### src/rtl/global_defs.sv
// Shared types and constants for the request queue slice.
// Latency: n/a (types only).
// Backpressure: n/a (types only).
package global_defs;

  localparam int QUEUE_DEPTH   = 16;
  localparam int ADDRESS_WIDTH = 32;

  typedef logic [31:0] int_t;

  typedef enum logic [1:0] {
    NOP   = 2'd0,
    READ  = 2'd1,
    WRITE = 2'd2
  } parsed_op_t;

  // One line presented by the parser.
  typedef struct packed {
    parsed_op_t               opcode;
    logic [ADDRESS_WIDTH-1:0] address;
    int_t                     time_cpu;
    logic                     op_ready_s;
  } parser_out_struct_t;

  // Payload kept in storage; validity is derived from occupancy, not stored.
  typedef struct packed {
    parsed_op_t               opcode;
    logic [ADDRESS_WIDTH-1:0] address;
    int_t                     time_cpu;
  } queue_data_t;

  // Head view presented to the downstream controller.
  typedef struct packed {
    parsed_op_t               opcode;
    logic [ADDRESS_WIDTH-1:0] address;
    int_t                     time_cpu;
    logic                     valid;
  } queue_entry_t;

endpackage

### src/rtl/queue_storage.sv
// Register array holding queue payloads: one write port, one combinational read port.
// Latency: write visible on the read port the cycle after i_wr_en; read is zero-cycle.
// Backpressure: none; the controller only writes free slots.
module queue_storage
  import global_defs::*;
#(
  parameter int DEPTH = 16,
  parameter int PTR_W = $clog2(DEPTH)
) (
  input  logic             clk,
  input  logic             i_wr_en,
  input  logic [PTR_W-1:0] i_wr_ptr,
  input  queue_data_t      i_wr_dat,
  input  logic [PTR_W-1:0] i_rd_ptr,
  output queue_data_t      o_rd_dat
);

  queue_data_t r_mem [DEPTH];

  // Payload write; contents are meaningless until written, so no reset.
  always_ff @(posedge clk) begin
    if (i_wr_en) begin
      r_mem[i_wr_ptr] <= i_wr_dat;
    end
  end

  assign o_rd_dat = r_mem[i_rd_ptr];

endmodule

### src/rtl/request_queue.sv
// Circular request FIFO between parser and controller, with a simulated CPU clock.
// Latency: accepted line reaches head one cycle after acceptance; head is read combinationally.
// Backpressure: pending_request is raised combinationally whenever the presented line is not accepted.
module request_queue #(
  parameter int QUEUE_DEPTH = global_defs::QUEUE_DEPTH
) (
  input  logic                            clk,
  input  logic                            rst_n,
  input  global_defs::parser_out_struct_t in,
  input  logic                            pop,
  output global_defs::int_t               queue_time,
  output logic                            queue_full,
  output logic                            pending_request,
  output global_defs::queue_entry_t       head,
  output logic [$clog2(QUEUE_DEPTH):0]    count
);

  import global_defs::*;

  localparam int PTR_W = $clog2(QUEUE_DEPTH);
  localparam int CNT_W = PTR_W + 1;

  logic [PTR_W-1:0] r_wr_ptr;
  logic [PTR_W-1:0] r_rd_ptr;
  logic [CNT_W-1:0] r_count;
  int_t             r_queue_time;

  logic        w_is_nop;
  logic        w_full;
  logic        w_empty;
  logic        w_accept;
  logic        w_push;
  logic        w_pop;
  logic        w_skip;
  queue_data_t w_wr_dat;
  queue_data_t w_rd_dat;

  // Fullness comes from the registered count only, so a same-cycle pop never frees a slot for a push.
  assign w_full   = (r_count == CNT_W'(QUEUE_DEPTH));
  assign w_empty  = (r_count == '0);
  assign w_is_nop = (in.opcode == NOP);

  // A line is taken once its timestamp is due; NOPs are consumed even when full.
  assign w_accept = in.op_ready_s && (in.time_cpu <= r_queue_time) && (w_is_nop || !w_full);
  assign w_push   = w_accept && !w_is_nop;
  assign w_pop    = pop && !w_empty;

  // Jump the clock forward only when nothing is queued that could still be due earlier.
  assign w_skip = w_empty && in.op_ready_s && !w_is_nop && (in.time_cpu > r_queue_time);

  assign w_wr_dat.opcode   = in.opcode;
  assign w_wr_dat.address  = in.address;
  assign w_wr_dat.time_cpu = in.time_cpu;

  queue_storage #(
    .DEPTH (QUEUE_DEPTH),
    .PTR_W (PTR_W)
  ) u_storage (
    .clk      (clk),
    .i_wr_en  (w_push),
    .i_wr_ptr (r_wr_ptr),
    .i_wr_dat (w_wr_dat),
    .i_rd_ptr (r_rd_ptr),
    .o_rd_dat (w_rd_dat)
  );

  // Pointer and occupancy bookkeeping; pointers wrap naturally at the power-of-two depth.
  always_ff @(posedge clk or negedge rst_n) begin
    if (!rst_n) begin
      r_wr_ptr <= '0;
      r_rd_ptr <= '0;
      r_count  <= '0;
    end else begin
      if (w_push) begin
        r_wr_ptr <= r_wr_ptr + PTR_W'(1);
      end
      if (w_pop) begin
        r_rd_ptr <= r_rd_ptr + PTR_W'(1);
      end
      if (w_push && !w_pop) begin
        r_count <= r_count + CNT_W'(1);
      end else if (w_pop && !w_push) begin
        r_count <= r_count - CNT_W'(1);
      end
    end
  end

  // Simulated CPU time: free-running, or loaded forward by a time-skip.
  always_ff @(posedge clk or negedge rst_n) begin
    if (!rst_n) begin
      r_queue_time <= '0;
    end else if (w_skip) begin
      r_queue_time <= in.time_cpu;
    end else begin
      r_queue_time <= r_queue_time + 32'd1;
    end
  end

  // Head view: unwritten storage is masked to a NOP whenever the queue is empty.
  always_comb begin
    head          = '0;
    head.valid    = !w_empty;
    head.opcode   = w_empty ? NOP : w_rd_dat.opcode;
    head.address  = w_rd_dat.address;
    head.time_cpu = w_rd_dat.time_cpu;
  end

  assign queue_time      = r_queue_time;
  assign queue_full      = w_full;
  assign pending_request = in.op_ready_s && !w_accept;
  assign count           = r_count;

endmodule

### config.mk
export PLATFORM = asap7
export DESIGN_NAME = request_queue
export DESIGN_NICKNAME = d
export VERILOG_FILES = /design/src/rtl/global_defs.sv /design/src/rtl/queue_storage.sv /design/src/rtl/request_queue.sv
export SDC_FILE = /design/constraint.sdc
export NUM_CORES = 1
export LEC_CHECK = 0
export BUFFER_PORTS_ARGS = -buffer_cell BUFx2_ASAP7_75t_R
export CORE_MARGIN = 0.5
export CORE_UTILIZATION = 61
export CORNER = TC
export DETAILED_ROUTE_END_ITERATION = 7
export PLACE_DENSITY_LB_ADDON = 0.2
export SYNTH_ARGS = -nofsm -noshare
export SYNTH_HDL_FRONTEND = slang
export SYNTH_SLANG_ARGS = --single-unit
export TNS_END_PERCENT = 20
### constraint.sdc
# times in ps, capacitances in fF
create_clock -name clk -period 870 [get_ports clk]
set_clock_uncertainty 15 [all_clocks]
set_input_delay 87 -clock clk [delete_from_list [all_inputs] [get_ports clk]]
set_output_delay 87 -clock clk [all_outputs]
set_load 5 [all_outputs]
Word level (Yosys, flattened, before mapping) --
Memories as Yosys holds them, arrays and structs flattened. Cells that the tools add are included.
Operators by class: add/sub/neg operators 5, multipliers 0, div/mod/pow operators 0, magnitude comparators 2, equal/unequal tests 1, shift-type cells 0, muxes and demuxes 6, bitwise operators 0, reductions and logical operators 20
Operators by type and width (number):
- $add 32x1->32 const B | 1
- $gt 32x32->1 | 1
- $le 32x32->1 | 1
- $mux 32 | 1
- $logic_and 1x1->1 | 10
- $mux 5 | 2
- $add 4x1->4 const B | 2
- $logic_not 1->1 | 6
- $add 5x1->5 const B | 1
- $eq 5x5->1 const B | 1
- $logic_not 5->1 | 1
- $sub 5x1->5 const B | 1
- $logic_not 2->1 | 1
- $mux 1 | 2
- $mux 2 | 1
- $reduce_bool 2->1 | 1
- $logic_or 1x1->1 | 1
Word-level totals: register bits 45, bits in latches 0, memory bits (writable) 1056, memory bits (read-only) 0, input bits 70, output and inout bits 106, word-level logic and storage cells 39, memories kept 1
Memories:
- u_storage.r_mem | words 16, bits a word 66, rd ports 1, clocked after Yosys merged registers in 0, write ports 1, RTL line queue_storage.sv:18 | queue_data_t r_mem [DEPTH];

Longest topological paths before layout --
depth after elaboration 9, mapped depth 17, depth with buffers taken out 14

Modules after synthesis --
Synthesis repeated with hierarchy kept, for this count alone.
Second synthesis, totals: cells, all modules 5872, area, all modules 753.830 um^2
By module, submodules not included:
- queue_storage | times used 1, cells an instance 5484, area each 702.843 um^2, sequential area each 307.930 um^2
- request_queue | times used 1, cells an instance 388, area each 50.986 um^2, sequential area each 17.059 um^2

Least setup slack after synthesis --
OpenSTA, ideal clock, no wires.
path type in2reg, start point input in[7] in the netlist's numbering, end point register r_count[3] (netlist: count[3]), library setup time 24.2 ps, arrival time 598.7 ps, data required time 830.8 ps, setup slack 232.0 ps, cell stages on the path 16, buffers on the path 4, cells stage by stage BUFx4f > XOR2x2 > OA211x2 > OA211x2 > OA211x2 > OR5x1 > NAND2x2 > BUFx12f > BUFx3 > BUFx4f > AND3x1 > FAx1 > NAND2x1 > AO21x1 > AND3x1 > AND5x1
On the way: cells in the longest elaborated chain, start to end 7, elaborated cells between the ends (all ways) 9, those cells by class 1 x order compare; 1 x mux; 7 x reduce/logical
RTL lines:
- from (decl) | RTL line request_queue.sv:9 | input global_defs::parser_out_struct_t in,
- $le 32x32->1 * | RTL line request_queue.sv:44 | assign w_accept = in.op_ready_s && (in.time_cpu <= r_queue_time) && (w_is_nop || !w_full);
- $logic_and 1x1->1 * (2 in series) | RTL line request_queue.sv:44
- $logic_and 1x1->1 * | RTL line request_queue.sv:45 | assign w_push = w_accept && !w_is_nop;
- $logic_not 1->1 | RTL line request_queue.sv:82 | end else if (w_pop && !w_push) begin
- $logic_and 1x1->1 | RTL line request_queue.sv:82
- $reduce_bool 2->1 (no line)
- to (signal assigned) | RTL line request_queue.sv:81 | r_count <= r_count + CNT_W'(1);
- to (signal assigned) | RTL line request_queue.sv:83 | r_count <= r_count - CNT_W'(1);
- to (decl) | RTL line request_queue.sv:25 | logic [CNT_W-1:0] r_count;
Every way passes the cells marked *; elsewhere a longest branch is shown, timed or not. A chain may end at the register's enable or synchronous reset.

==> run_results.csv <==
group,metric,value,unit
outcome,status,"finished, violations left",
outcome,violations,"slew limit",
pwr,switchingPower,3.062,mW
routing,viasPerCell,9.674,
sta,worstMarginPinSlew,408.6,ps
setup_path,path_cells,"INVx4 > BUFx3 > OA211x2 > OA21x2 > AO21x1 > AO21x1 > BUFx2",
global_routing,grt_max_degree,178,
die,start_util,61.40,%
setup_path,crit_family,"buffers and inverters",
sta,min_period,763.5,ps
cts,cts_tree,"done",
setup_path,critPathMaxStageDelay,117,ps
sta,setup_ws,106.5,ps
setup_path,worst-path-buf-inv,3,
die,fp.dieH,37.89,µm
flow_run,drv_cap,0,
setup_path,path_class,"reg -> out",
routing,wl_m3,10.72,mm
final_layout,finalNonFillerCells,6514,
yosys,syn_area,830.3,µm²
die,rows,136,
pwr,ir_drop,0.004801,V
routing,ant_nets,0,
sta,fin_tns_setup,0,ps
pwr,clockPowerShare,14.2,%
placed_design,hpwl,11.08,mm
routing,drt_iter0_markers,1875,
yosys,synthCells,6439,
routing,drc,0,
placed_design,dp.cells,6338,
pwr,p_int,4.957,mW
pwr,power_frac_seq,38.1,%
yosys,ys_types,40,
cts,clock_tree.root_cell,"BUFx8",
setup_path,crit_path_frequent_cell,"AO21x1",
hold_path,hold_class,"in -> reg",
placed_design,dpl_worst_slack,167.7,ps
routing,avgRoutedWirePerCell,3.358,µm
yosys,synth_seq_cells,1101,
pwr,p_comb_share,47.7,%
setup_path,cp.required,768,ps
setup_path,endpoint_kind,"output pin",
final_layout,final_layout_size_suffix_gt1_share,23.33,%
routing,drt_wl_total,21.88,mm
routing,m4_length,3.441,mm
setup_path,cp_max_fo,92,
setup_path,start_kind,"flip-flop",
pwr,switching_share,38.18,%
final_layout,final_nets,6196,
yosys,synthArstFlopShare,4.087,%
cts,cts_buffers,58,
final_layout,area_growth,0.5215,%
yosys,synth_top_flop_cell,"DFFHQNx1",
final_layout,num_antenna_cells,0,
pwr,cellPowerDensity,9608,nW/µm²
cts,h-tree-depth,2,
global_routing,gr-total-overflow,0,
setup_path,worstPathArrival,662,ps
sta,finalCritPeriodShare,87.76,%
die,dieArea,1436,µm²
die,io_pins,176,
sta,hold_slack,8.473,ps
routing,via_count,63020,
die,die_x,37.89,µm
sta,fmax,1.310,GHz
sta,slew_headroom,-27.67,%
yosys,synth_area_per_cell,0.1289,µm²
routing,drt-m2-wl,7.376,mm
cts,cts_buffer_depth,3,
routing,dr.pass1.iters,4,
yosys,yosys_warnings,1,
global_routing,grt_pass1_wl,31.82,mm
global_routing,grtUsageTotal,17.63,%
sta,report.final.slew_viol_count,102,
sta,rsz0062_at_grt,"no",
cts,cts.clk_slew.worst_paths,18,ps
cts,cts.sinks,1101,
placed_design,gp_congestion,0.5594,
die,core_area,1352,µm²
sta,setup_viol,0,
yosys,ys_seq_area_share,39.14,%
global_routing,grt_pass1_vias,53670,
setup_path,slowest_stage,"DFFASRHQNx1",
sta,finalHoldViolCount,0,
pwr,p_leak,714.8,nW
placed_design,io_buffers,175,
cts,insertion_delay,115,ps
placed cells by master, fill, tap and decap left out, types with 66 or more instances in the layout:
cell type  netlist  layout
OR3x1          169     169
DFFHQNx1      1056    1056
INVx1          625     621
NAND2x1        490     490
AO21x1         472     472
AND4x1         992     992
AO21x2         200     200
AO31x2          66      66
BUFx2          576     252
AOI21x1        600     600
AND3x1         115     115
OA211x2        469     469
OA21x2         126     126
routing by layer:
metal  share of wire (%)  global-route usage [%]  vias to the layer above
M1                     -                       -                    22200
M2                    34                   43.74                    34810
M3                    49                   36.53                     5655
M4                    16                   3.709                      349
M5                   1.5                   1.715                       10
M6                 0.041                       0                        0
M7                     0                       0                        -
logic make-up (layout without fill, tap and decap cells):
| kind of cell | count (synthesis) | count (layout) | synth area share, % |
|---|---|---|---|
| fa+ha+maj | 10 | 10 | 0.1668 |
| buf+inv | 1379 | 1069 | 10.91 |
| simple gates | 1926 | 1926 | 22.42 |
| flops | 1101 | 1101 | 39.14 |
| other cells | 1 | 45 | 0.005268 |
| xor+xnor | 36 | 36 | 0.6971 |
| compound gates | 1986 | 1986 | 26.66 |
tightest hold or removal path, cell delays in order:
cell and delay (ps):
BUFx2 15, BUFx2 26, AO21x1 25
cells in the mapped netlist (22+ instances only):
cell | number | area share, %
AND2x2 | 55 | 0.58
AND3x1 | 115 | 1.2
AND4x1 | 992 | 12
AO21x1 | 472 | 5.0
AO21x2 | 200 | 2.5
AO31x2 | 66 | 1.9
AOI21x1 | 600 | 8.4
BUFx12f | 24 | 0.76
BUFx2 | 576 | 5.1
BUFx3 | 118 | 1.2
DFFASRHQNx1 | 45 | 2.1
DFFHQNx1 | 1056 | 37
INVx1 | 625 | 3.3
NAND2x1 | 490 | 5.2
NOR2x1 | 46 | 0.48
OA211x2 | 469 | 6.6
OA21x2 | 126 | 1.5
OAI21x1 | 38 | 0.53
OR3x1 | 169 | 1.8
XOR2x2 | 22 | 0.42
state kept, by name, indices dropped and copies added, names as in the netlist:
name,cells
count,5
r_wr_ptr,4
r_rd_ptr,4
queue_time,32
u_storage.r_mem,1056
power groups by stage:
stage / registers [mW] / logic, mW / clock network, mW
2_1_floorplan: 3.05 / 3.41 / 0
5_1_grt: 3.09 / 3.94 / 1.17
4_1_cts: 3.06 / 3.77 / 1.13
6_report: 3.06 / 3.82 / 1.14
3_3_place_gp: 3.11 / 3.73 / 0
3_5_place_dp: 3.12 / 3.75 / 0
timing repair:
action | 4_1_cts | 5_1_grt
hold buffers | 66 | 1
hold endpoints to repair | 257 | 3
setup buffers | 0 | 0
resized for setup | 0 | 0
through the flow:
step	power (mW)	utilization [%]	instance area, µm²
floorplan	6.457	-	832.2
global placement	6.839	59.40	803.3
detailed placement	6.872	59.40	803.3
CTS	7.961	61.68	834.1
global route	8.204	61.72	834.6
finish	8.019	61.72	834.6
cell type report:
class                           instances  area, µm²
Clock buffer                           97      24.76
Clock inverter                         11      1.254
Fill cell                            6871      517.7
Inverter                              625      27.50
Multi-Input combinational cell       3958      414.7
Sequential cell                      1101      325.0
Tap cell                              341      9.944
Tie cell                               45      1.968
Timing Repair Buffer                  336      29.54
final timing paths:
path / depth (start not counted) / endpoint / from / slack [ps]
min in group asynchronous: 4 / count[2] / rst_n / 17
max in group asynchronous: 4 / queue_time[28] / rst_n / 764
min: 3 / queue_time[10] / in[11] / 8
max reg2reg: 10 / u_storage.r_mem[9][5] / queue_time[7] / 148
max: 7 / head[47] / r_rd_ptr[1] / 106
min reg2reg: 1 / u_storage.r_mem[14][54] / u_storage.r_mem[14][54] / 36
(Power assumes the default switching activity.)
